## src/rtl/sub_bytes_engine.sv

```systemverilog
// rtl/sub_bytes_engine.sv - AES SubBytes/InvSubBytes engine, LANES bytes per beat over a shared GF(2^8) inverter
module sub_bytes_engine #(
    parameter int LANES = 1
) (
    input  logic         clk,
    input  logic         rst,
    input  logic         abort,
    input  logic         in_valid,
    output logic         in_ready,
    input  logic [127:0] data_in,
    input  logic         inv,
    output logic         out_valid,
    input  logic         out_ready,
    output logic [127:0] data_out
);
    localparam int BEATS = 16 / LANES;
    localparam int CW = (BEATS > 1) ? $clog2(BEATS) : 1;
    localparam logic [CW-1:0] LAST = CW'(BEATS - 1);

    if (!(LANES == 1 || LANES == 2 || LANES == 4 || LANES == 8 || LANES == 16)) begin : g_lanes_check
        $error("sub_bytes_engine: LANES must be 1, 2, 4, 8 or 16");
    end

    typedef enum logic [1:0] {IDLE, RUN, DONE} state_t;

    state_t          state, state_next;
    logic            armed;
    logic            mode;
    logic [CW-1:0]   beat;
    logic [127:0]    work, work_next;
    logic            accept, last_beat;

    function automatic logic [7:0] gf_mul(input logic [7:0] a, input logic [7:0] b);
        logic [7:0] p, s;
        p = 8'h00;
        s = a;
        for (int i = 0; i < 8; i++) begin
            if (b[i]) p = p ^ s;
            s = {s[6:0], 1'b0} ^ (s[7] ? 8'h1b : 8'h00);
        end
        return p;
    endfunction

    // x^254 == x^-1 in GF(2^8), and maps 0 to 0 without a special case
    function automatic logic [7:0] gf_inv(input logic [7:0] x);
        logic [7:0] r;
        r = x;
        for (int i = 0; i < 6; i++) r = gf_mul(gf_mul(r, r), x);
        return gf_mul(r, r);
    endfunction

    function automatic logic [7:0] rotl(input logic [7:0] x, input int n);
        return (x << n) | (x >> (8 - n));
    endfunction

    function automatic logic [7:0] affine(input logic [7:0] x);
        return x ^ rotl(x, 1) ^ rotl(x, 2) ^ rotl(x, 3) ^ rotl(x, 4) ^ 8'h63;
    endfunction

    function automatic logic [7:0] inv_affine(input logic [7:0] x);
        return rotl(x, 1) ^ rotl(x, 3) ^ rotl(x, 6) ^ 8'h05;
    endfunction

    function automatic logic [7:0] sbox(input logic [7:0] x, input logic m);
        return m ? gf_inv(inv_affine(x)) : affine(gf_inv(x));
    endfunction

    always_comb begin
        work_next = work;
        for (int l = 0; l < LANES; l++) begin
            work_next[(int'(beat) * LANES + l) * 8 +: 8] = sbox(work[(int'(beat) * LANES + l) * 8 +: 8], mode);
        end
    end

    always_ff @(posedge clk or negedge rst) begin
        if (!rst) state <= IDLE;
        else      state <= state_next;
    end

    always_comb begin
        state_next = state;
        in_ready   = armed && (state == IDLE);
        out_valid  = (state == DONE);
        accept     = in_ready && in_valid;
        last_beat  = (beat == LAST);
        if (abort) begin
            state_next = IDLE;
        end else begin
            case (state)
                IDLE:    if (accept) state_next = RUN;
                RUN:     if (last_beat) state_next = DONE;
                DONE:    if (out_ready) state_next = IDLE;
                default: state_next = IDLE;
            endcase
        end
    end

    // armed holds in_ready low until the first edge after reset release
    always_ff @(posedge clk or negedge rst) begin
        if (!rst) begin
            armed    <= 1'b0;
            mode     <= 1'b0;
            beat     <= '0;
            work     <= '0;
            data_out <= '0;
        end else begin
            armed <= 1'b1;
            if (abort) begin
                beat <= '0;
            end else if (state == IDLE) begin
                if (accept) begin
                    work <= data_in;
                    mode <= inv;
                    beat <= '0;
                end
            end else if (state == RUN) begin
                work <= work_next;
                if (last_beat) begin
                    data_out <= work_next;
                    beat     <= '0;
                end else begin
                    beat <= beat + 1'b1;
                end
            end
        end
    end
endmodule
```

## config.mk

```make
export PLATFORM = asap7
export DESIGN_NAME = sub_bytes_engine
export DESIGN_NICKNAME = d
export VERILOG_FILES = /design/src/rtl/sub_bytes_engine.sv
export SDC_FILE = /design/constraint.sdc
export NUM_CORES = 2
export LEC_CHECK = 0
export ABC_AREA = 0
export BUFFER_PORTS_ARGS = -buffer_cell BUFx2_ASAP7_75t_R
export CAP_MARGIN = 5
export CORE_MARGIN = 1.2
export CORE_UTILIZATION = 57
export CORNER = TC
export CTS_CLUSTER_DIAMETER = 30
export DETAILED_ROUTE_END_ITERATION = 16
export PLACE_DENSITY = 0.79
export SYNTH_ARGS = -nofsm -noshare
export SYNTH_HDL_FRONTEND = slang
export SYNTH_SLANG_ARGS = --single-unit
export TNS_END_PERCENT = 1
```

## constraint.sdc

```tcl
# times in ps, capacitances in fF
create_clock -name clk -period 3950 [get_ports clk]
set_clock_uncertainty 20 [all_clocks]
set_input_delay 197.5 -clock clk [delete_from_list [all_inputs] [get_ports clk]]
set_output_delay 197.5 -clock clk [all_outputs]
set_load 3 [all_outputs]
```

=== Word-level counts from Yosys, hierarchy flattened ===
Cells that the tools add are included.

* Register bits after elaboration: 264
* Output and inout port bits: 130
* Word-level logic and storage cells: 814
* Input port bits: 134

* Muxes and demuxes: 405
* Reduce and logical (&&, ||, !) cells: 10
* Shifts and indexed selects: 3
* Bitwise operators: 381
* Equality and inequality tests: 7
* $add $sub $neg: 2

{| class="wikitable"
|+ Operators by type and width
! kind !! number
|-
| $mux 8 || 209
|-
| $xor 8x8->8 || 188
|-
| $xor 8x5->8 || 182
|-
| $mux 5 || 182
|-
| $mux 128 || 3
|-
| $bwmux 128 || 1
|-
| $shift 8x33->128 const A || 1
|-
| $shiftx 128x8->8 || 1
|-
| $shiftx 8x33->128 || 1
|-
| $neg 7->33 || 1
|-
| $mux 4 || 5
|-
| $or 8x1->8 || 2
|-
| $or 8x3->8 || 2
|-
| $reduce_and 3->1 || 3
|-
| $mux 2 || 4
|-
| $or 8x2->8 || 1
|-
| $or 8x4->8 || 1
|-
| $or 8x6->8 || 1
|-
| $ne 3x3->1 const B || 2
|-
| $pmux 2 s3 || 1
|-
| $add 4x1->4 const B || 1
|-
| $eq 4x4->1 const B || 1
|-
| $not 4->4 || 1
|-
| $reduce_and 4->1 || 1
|-
| 11 further kinds || 13
|}

=== Longest topological paths before layout ===
* Depth after elaboration: 220
* Gate-level depth with buffers: 83
* Mapped depth without buffers: 73

=== Least setup slack after synthesis ===
Ideal clock, no wire load.

* Path type: flip-flop to flip-flop
* Start point: register beat[1]
* End point: register work[104]
* Path slack: 1,352.1 ps
* Clock period less this slack: 2,597.9 ps
* Data arrival time: 2,557.0 ps
* Setup time: 20.8 ps
* Stages on the path, launching flop included: 79
* Buffers on the path: 6
* Required time: 3,909.2 ps
* Cells stage by stage: DFFASRHQNx1 BUFx12f BUFx12f OA211x2 OA33x2 OA221x2 BUFx6f XNOR2x2 AND5x1 AOI221x1 OA211x2 OR4x1 BUFx6f XNOR2x1 AND3x1 OR3x1 AND3x2 XNOR2x1 [43 not listed] XNOR2x1 XNOR2x1 XNOR2x1 XOR2x2 XOR2x2 XOR2x2 AND2x2 XNOR2x1 XNOR2x2 XNOR2x2 AND2x2 XNOR2x1 XNOR2x1 XNOR2x1 AO21x2 BUFx3 AND2x2 OA222x2

* Word-level cells in the longest chain between the ends: 213
* Elaborated cells between the ends (all ways): 777
* Classes of those cells: add/sub (1); shift (3); mux (394); bitwise (379)

{| class="wikitable"
|+ Ends and longest elaborated chain
! item !! RTL line !! source
|-
| start, declared || 29 || <nowiki>logic [CW-1:0] beat;</nowiki>
|-
| start signal, assigned || 122 || <nowiki>beat <= beat + 1'b1;</nowiki>
|-
| $shiftx 128x8->8 || 71 || <nowiki>work_next[(int'(beat) * LANES + l) * 8 +: 8] = sbox(work[(int'(beat) * LANES + l) * 8 +: 8], mode);</nowiki>
|-
| $mux 5 (tied with other cells) || 39 || <nowiki>s = {s[6:0], 1'b0} ^ (s[7] ? 8'h1b : 8'h00);</nowiki>
|-
| $xor 8x5->8 / $xor 8x8->8 (equally long branches) || 39, 38 ||
|-
| $xor 8x8->8 / $mux 8 (equally long branches) || 38 || <nowiki>if (b[i]) p = p ^ s;</nowiki>
|-
| $mux 8 / $xor 8x8->8 (equally long branches) || 38 ||
|-
| $xor 8x8->8 / $mux 8 (equally long branches) || 38 ||
|-
| $mux 8 / $xor 8x8->8 (equally long branches) || 38 ||
|-
| $xor 8x8->8 / $mux 8 (equally long branches) || 38 ||
|-
| [194 not listed] || n/a ||
|-
| $or 8x1->8 || 53 || <nowiki>return (x << n) | (x >> (8 - n));</nowiki>
|-
| $xor 8x8->8 (4 in series) || 57 || <nowiki>return x ^ rotl(x, 1) ^ rotl(x, 2) ^ rotl(x, 3) ^ rotl(x, 4) ^ 8'h63;</nowiki>
|-
| $not 4->4 (no source line) || n/a ||
|-
| $mux 8 || 65 || <nowiki>return m ? gf_inv(inv_affine(x)) : affine(gf_inv(x));</nowiki>
|-
| $shiftx 8x33->128 || 71 ||
|-
| $bwmux 128 (*) || 71 ||
|-
| $mux 128 (*) || 116 || <nowiki>end else if (state == RUN) begin</nowiki>
|-
| $mux 128 (*) || 110 || <nowiki>end else if (state == IDLE) begin</nowiki>
|-
| end signal, assigned || 112 || <nowiki>work <= data_in;</nowiki>
|-
| end signal, assigned || 117 || <nowiki>work <= work_next;</nowiki>
|-
| end, declared || 30 || <nowiki>logic [127:0] work, work_next;</nowiki>
|}

Every way passes the cells marked *; elsewhere a longest branch is shown, timed or not. The select of a mux whose other input is x is not followed.
A chain may end at the register's enable or synchronous reset.

=== Final worst setup path ===
* Start point: register beat[3]
* End point: register work[62]

The elaborated chain is that of the path after synthesis.

==> metrics.sh <==
POSTSYNTHAREAPERCELL_UM2=0.125
ANT_NETS=0
CLOCK_TREE.BUFFER_DEPTH=3
WORST_SLEW_SLACK_AS_A_FRACTION_OF_ITS_LIMIT=-0.611
CRITICAL_PATH_S_LARGEST_STAGE_DELAY_PS=124
REG2REG_SLACK_PS=815
MAIN_COMBINATIONAL_CELL_FAMILY_BY_AREA_AFTER_SYNTHESIS='XOR/XNOR gates'
MIN_TO='data_out[21]'
DRT_FIRST_ITER_VIOLATIONS=1247
DR.PASS1.ITERS=5
TIMING.HOLD.WORST.START='data_out[21]'
POST_CTS_HOLD_BUFFER_COUNT=0
SYNTHARSTFLOPSHARE=1.00
SYNTHDISTINCTLIBCELLS=55
SYNTH_SIMPLE_GATE_AREA_FRAC=0.249
CLKSINKCOUNT=264
DESIGN.DIE.AREA_MM2=0.00131
IO-PIN-COUNT=264
REG2REG_TO='work[62]'
CTS.REPAIR_TIMING.SETUP_BUFFER_COUNT=0
CRIT_TOP_CELL='XNOR2x2'
CRITICAL_PATH_CLASS='flop to flop'
VIA_COUNT=49600
YOSYS.AREA_SHARE.XOR_XNOR=0.305
ROUTEDWLPERCELL_UM=2.84
ANTENNA_CELLS_INSERTED=0
WORST_SETUP_PATH_START_KIND='flop'
FINAL_NET_COUNT=5595
CLK_PIN_SLEW_WORST_PATHS_PS=19
SYNTH-COMPOUND-AREA-SHARE=0.232
FIRST_PASS_GRT_WIRE_LENGTH_UM=24300
TIMING.FINAL.MAX_SLEW_VIOLATIONS=107
SYNTH_FF_TYPE='DFFASRHQNx1'
ROW_COUNT=124
NUMCTSBUFFERS=15
CTS_TREE='built'
POST_ROUTE_CELLS_DRIVE_ABOVE_1_SHARE=0.482
CLOCKROOTBUFFER='BUFx8'
FINAL.MIN_CLOCK_PERIOD_PS=3135
MOST_FREQUENT_CELLS_IN_THE_LAYOUT='XNOR2x2 (950), AND2x2 (569), AO21x1 (390), NAND2x1 (354), INVx1 (308)'
CRITPATHSLOWESTCELL='DFFASRHQNx1'
TIMING.REG2REG.WORST_PATH_DEPTH=73
GRT.TOTAL_USAGE=0.144
SYNTH-SEQ-AREA-SHARE=0.154
CP_DATA_REQUIRED_TIME_PS=4008
RUN_STATUS='finished, violations left'
YS_SEQ_ELEMENTS=264
WORSTPATHARRIVAL_PS=3193
WORSTHOLDPATHTYPE='flop to flop'
CRITICAL-PATH-TOP-DELAY-FAMILY='XOR/XNOR gates'
CORE_REGION_AREA_MM2=0.00113
SYNTHDOMINANTCELLAREASHARE=0.235
SETUP_REPAIR_AFTER_GLOBAL_ROUTING_MISSED_ITS_MARGIN='false'
TIMING.CRITICAL_PATH.FANOUT_MAX=54
MAX-CAP-VIOLATIONS=0
AREA.GROWTH.SYNTH_TO_FINAL_PCT=3.83
SETUP-TNS-FINAL_PS=0
DRT-TOTAL-WL_UM=16400
DIE_HEIGHT_UM=36.1
FMAXACHIEVABLE_MHz=319
CRITPATHCAPTURETYPE='flop'
CLK_LATENCY_PS=88
SYNTHESIS.INSTANCES=5198
VIOLATIONS='max-slew violations'
TIMING.FINAL.CRIT_SHARE=0.794
FINALHOLDVIOLCOUNT=0
FINAL_ROUTED_DRC_VIOLATION_TOTAL=0
POSTCTSRESIZEDCELLS=0
HOLD_PATH_DEPTH=1
GLOBALPLACE.CONGESTION=0.630
OVERFLOW=0
IO_BUFFER_COUNT=263
FP.DIEW_UM=36.1
TRANSITION_TIME_OF_THE_TIGHTEST_SLEW_CHECK_PIN_PS=516
CTSHTREEMAXLEVEL=1
YOSYS_WARNINGS=1
LAYOUT_COMMONEST_CELL='XNOR2x2'
MAXIMUM_NUMBER_OF_PINS_ON_ONE_NET_BEFORE_GLOBAL_ROUTE_REPAIR=142
NETLIST_AREA_UM2=649
SYNTH_FA_HA_AREA_FRAC=0.000202
VIAS_PER_CELL=8.59
HPWL_UM=11900
GRT_PASS1_VIAS=42900
REPORT.FINAL.SETUP_VIOL=0
CRITICAL_PATH.REG2REG.STARTPOINT='beat[3]'
SYNTHTOPCELLSBYAREA='XNOR2x2 (23%), DFFASRHQNx1 (15%), AND2x2 (7.7%)'
TIMING.CRITICAL_PATH.BUF_INV=3
SYNTH_TOP_CELL_BY_AREA='XNOR2x2'
INITIAL_STANDARD_CELL_UTILIZATION_OF_THE_CORE=0.575
## cell usage after synthesis (38+ instances only)
| cell type | number |
|---|---|
| AND4x1 | 38 |
| XNOR2x1 | 129 |
| OA21x2 | 304 |
| AO22x1 | 58 |
| NAND2x1 | 354 |
| AOI21x1 | 99 |
| XNOR2x2 | 950 |
| OA211x2 | 166 |
| OR4x1 | 39 |
| OR3x1 | 187 |
| AO21x1 | 390 |
| XOR2x2 | 136 |
| OR2x2 | 68 |
| AND2x2 | 569 |
| AOI22x1 | 41 |
| OAI21x1 | 54 |
| AND3x1 | 236 |
| BUFx2 | 274 |
| NOR2x1 | 129 |
| DFFASRHQNx1 | 264 |
| INVx1 | 308 |
## layout make-up
cell class,count,area [um2]
Clock inverter,4,0.423
Clock buffer,22,5.29
Tap cell,311,9.07
Tie cell,265,11.6
Multi-Input combinational cell,4301,510
Timing Repair Buffer,300,23.6
Inverter,314,13.8
Sequential cell,264,100
Fill cell,5907,454
## flip-flops by register name (all words and copies together) (netlist names)
signal and flops:
data_out 128, work 128, state 2, beat 4
mode 1, armed 1
## worst max path at each step
stage / from / slack, ps / endpoint / depth (start not counted)
floorplan: beat[1] / 1352 / work[104] / 78
global placement: beat[1] / 870 / work[62] / 73
detailed placement: beat[1] / 847 / work[62] / 73
CTS: beat[1] / 838 / work[62] / 73
global route: beat[3] / 740 / work[62] / 73
finish: beat[3] / 815 / work[62] / 73
## cell families (layout without fill, tap and decap cells)
kind of cell,Yosys count,count (layout)
buf+inv,632,640
xor+xnor,1221,1221
fa+ha+maj,1,1
flops,264,264
simple gates,1753,1753
compound gates,1326,1326
other cells,1,265
## metal layers
| layer | wire length, um | track usage | vias to the layer above |
|---|---|---|---|
| M1 | - | - | 17700 |
| M6 | 5 | 0 | 0 |
| M4 | 2330 | 0.0356 | 346 |
| M3 | 8090 | 0.297 | 4186 |
| M2 | 5560 | 0.342 | 27400 |
| M7 | 0 | 0 | - |
| M5 | 431 | 0.0213 | 4 |
## through the flow
stage / instance area, um2 / hold slack (ps) / utilization / instances / worst slack (ps)
global route: 674 / 38.8 / 0.597 / 5781 / 740
CTS: 673 / 37.4 / 0.597 / 5779 / 838
global placement: 667 / 37.6 / 0.592 / 5753 / 870
floorplan: 661 / 34.8 / - / 5462 / 1352
finish: 674 / 36.5 / 0.597 / 5781 / 815
detailed placement: 667 / 37.8 / 0.592 / 5753 / 847
## worst register-to-register path: cells and delay by family (launching register included)
| kind | cells | stage delay, ps |
|---|---|---|
| buffers and inverters | 3 | 182 |
| AOI/OAI and AO/OA | 13 | 492 |
| DFF | 1 | 124 |
| and+or+nand+nor | 28 | 1083 |
| xor gates and xnor gates | 29 | 1226 |
Power is left out: the tool's default activity adds up to more than one toggle a clock period on the data nets, which glitch-free logic cannot reach.
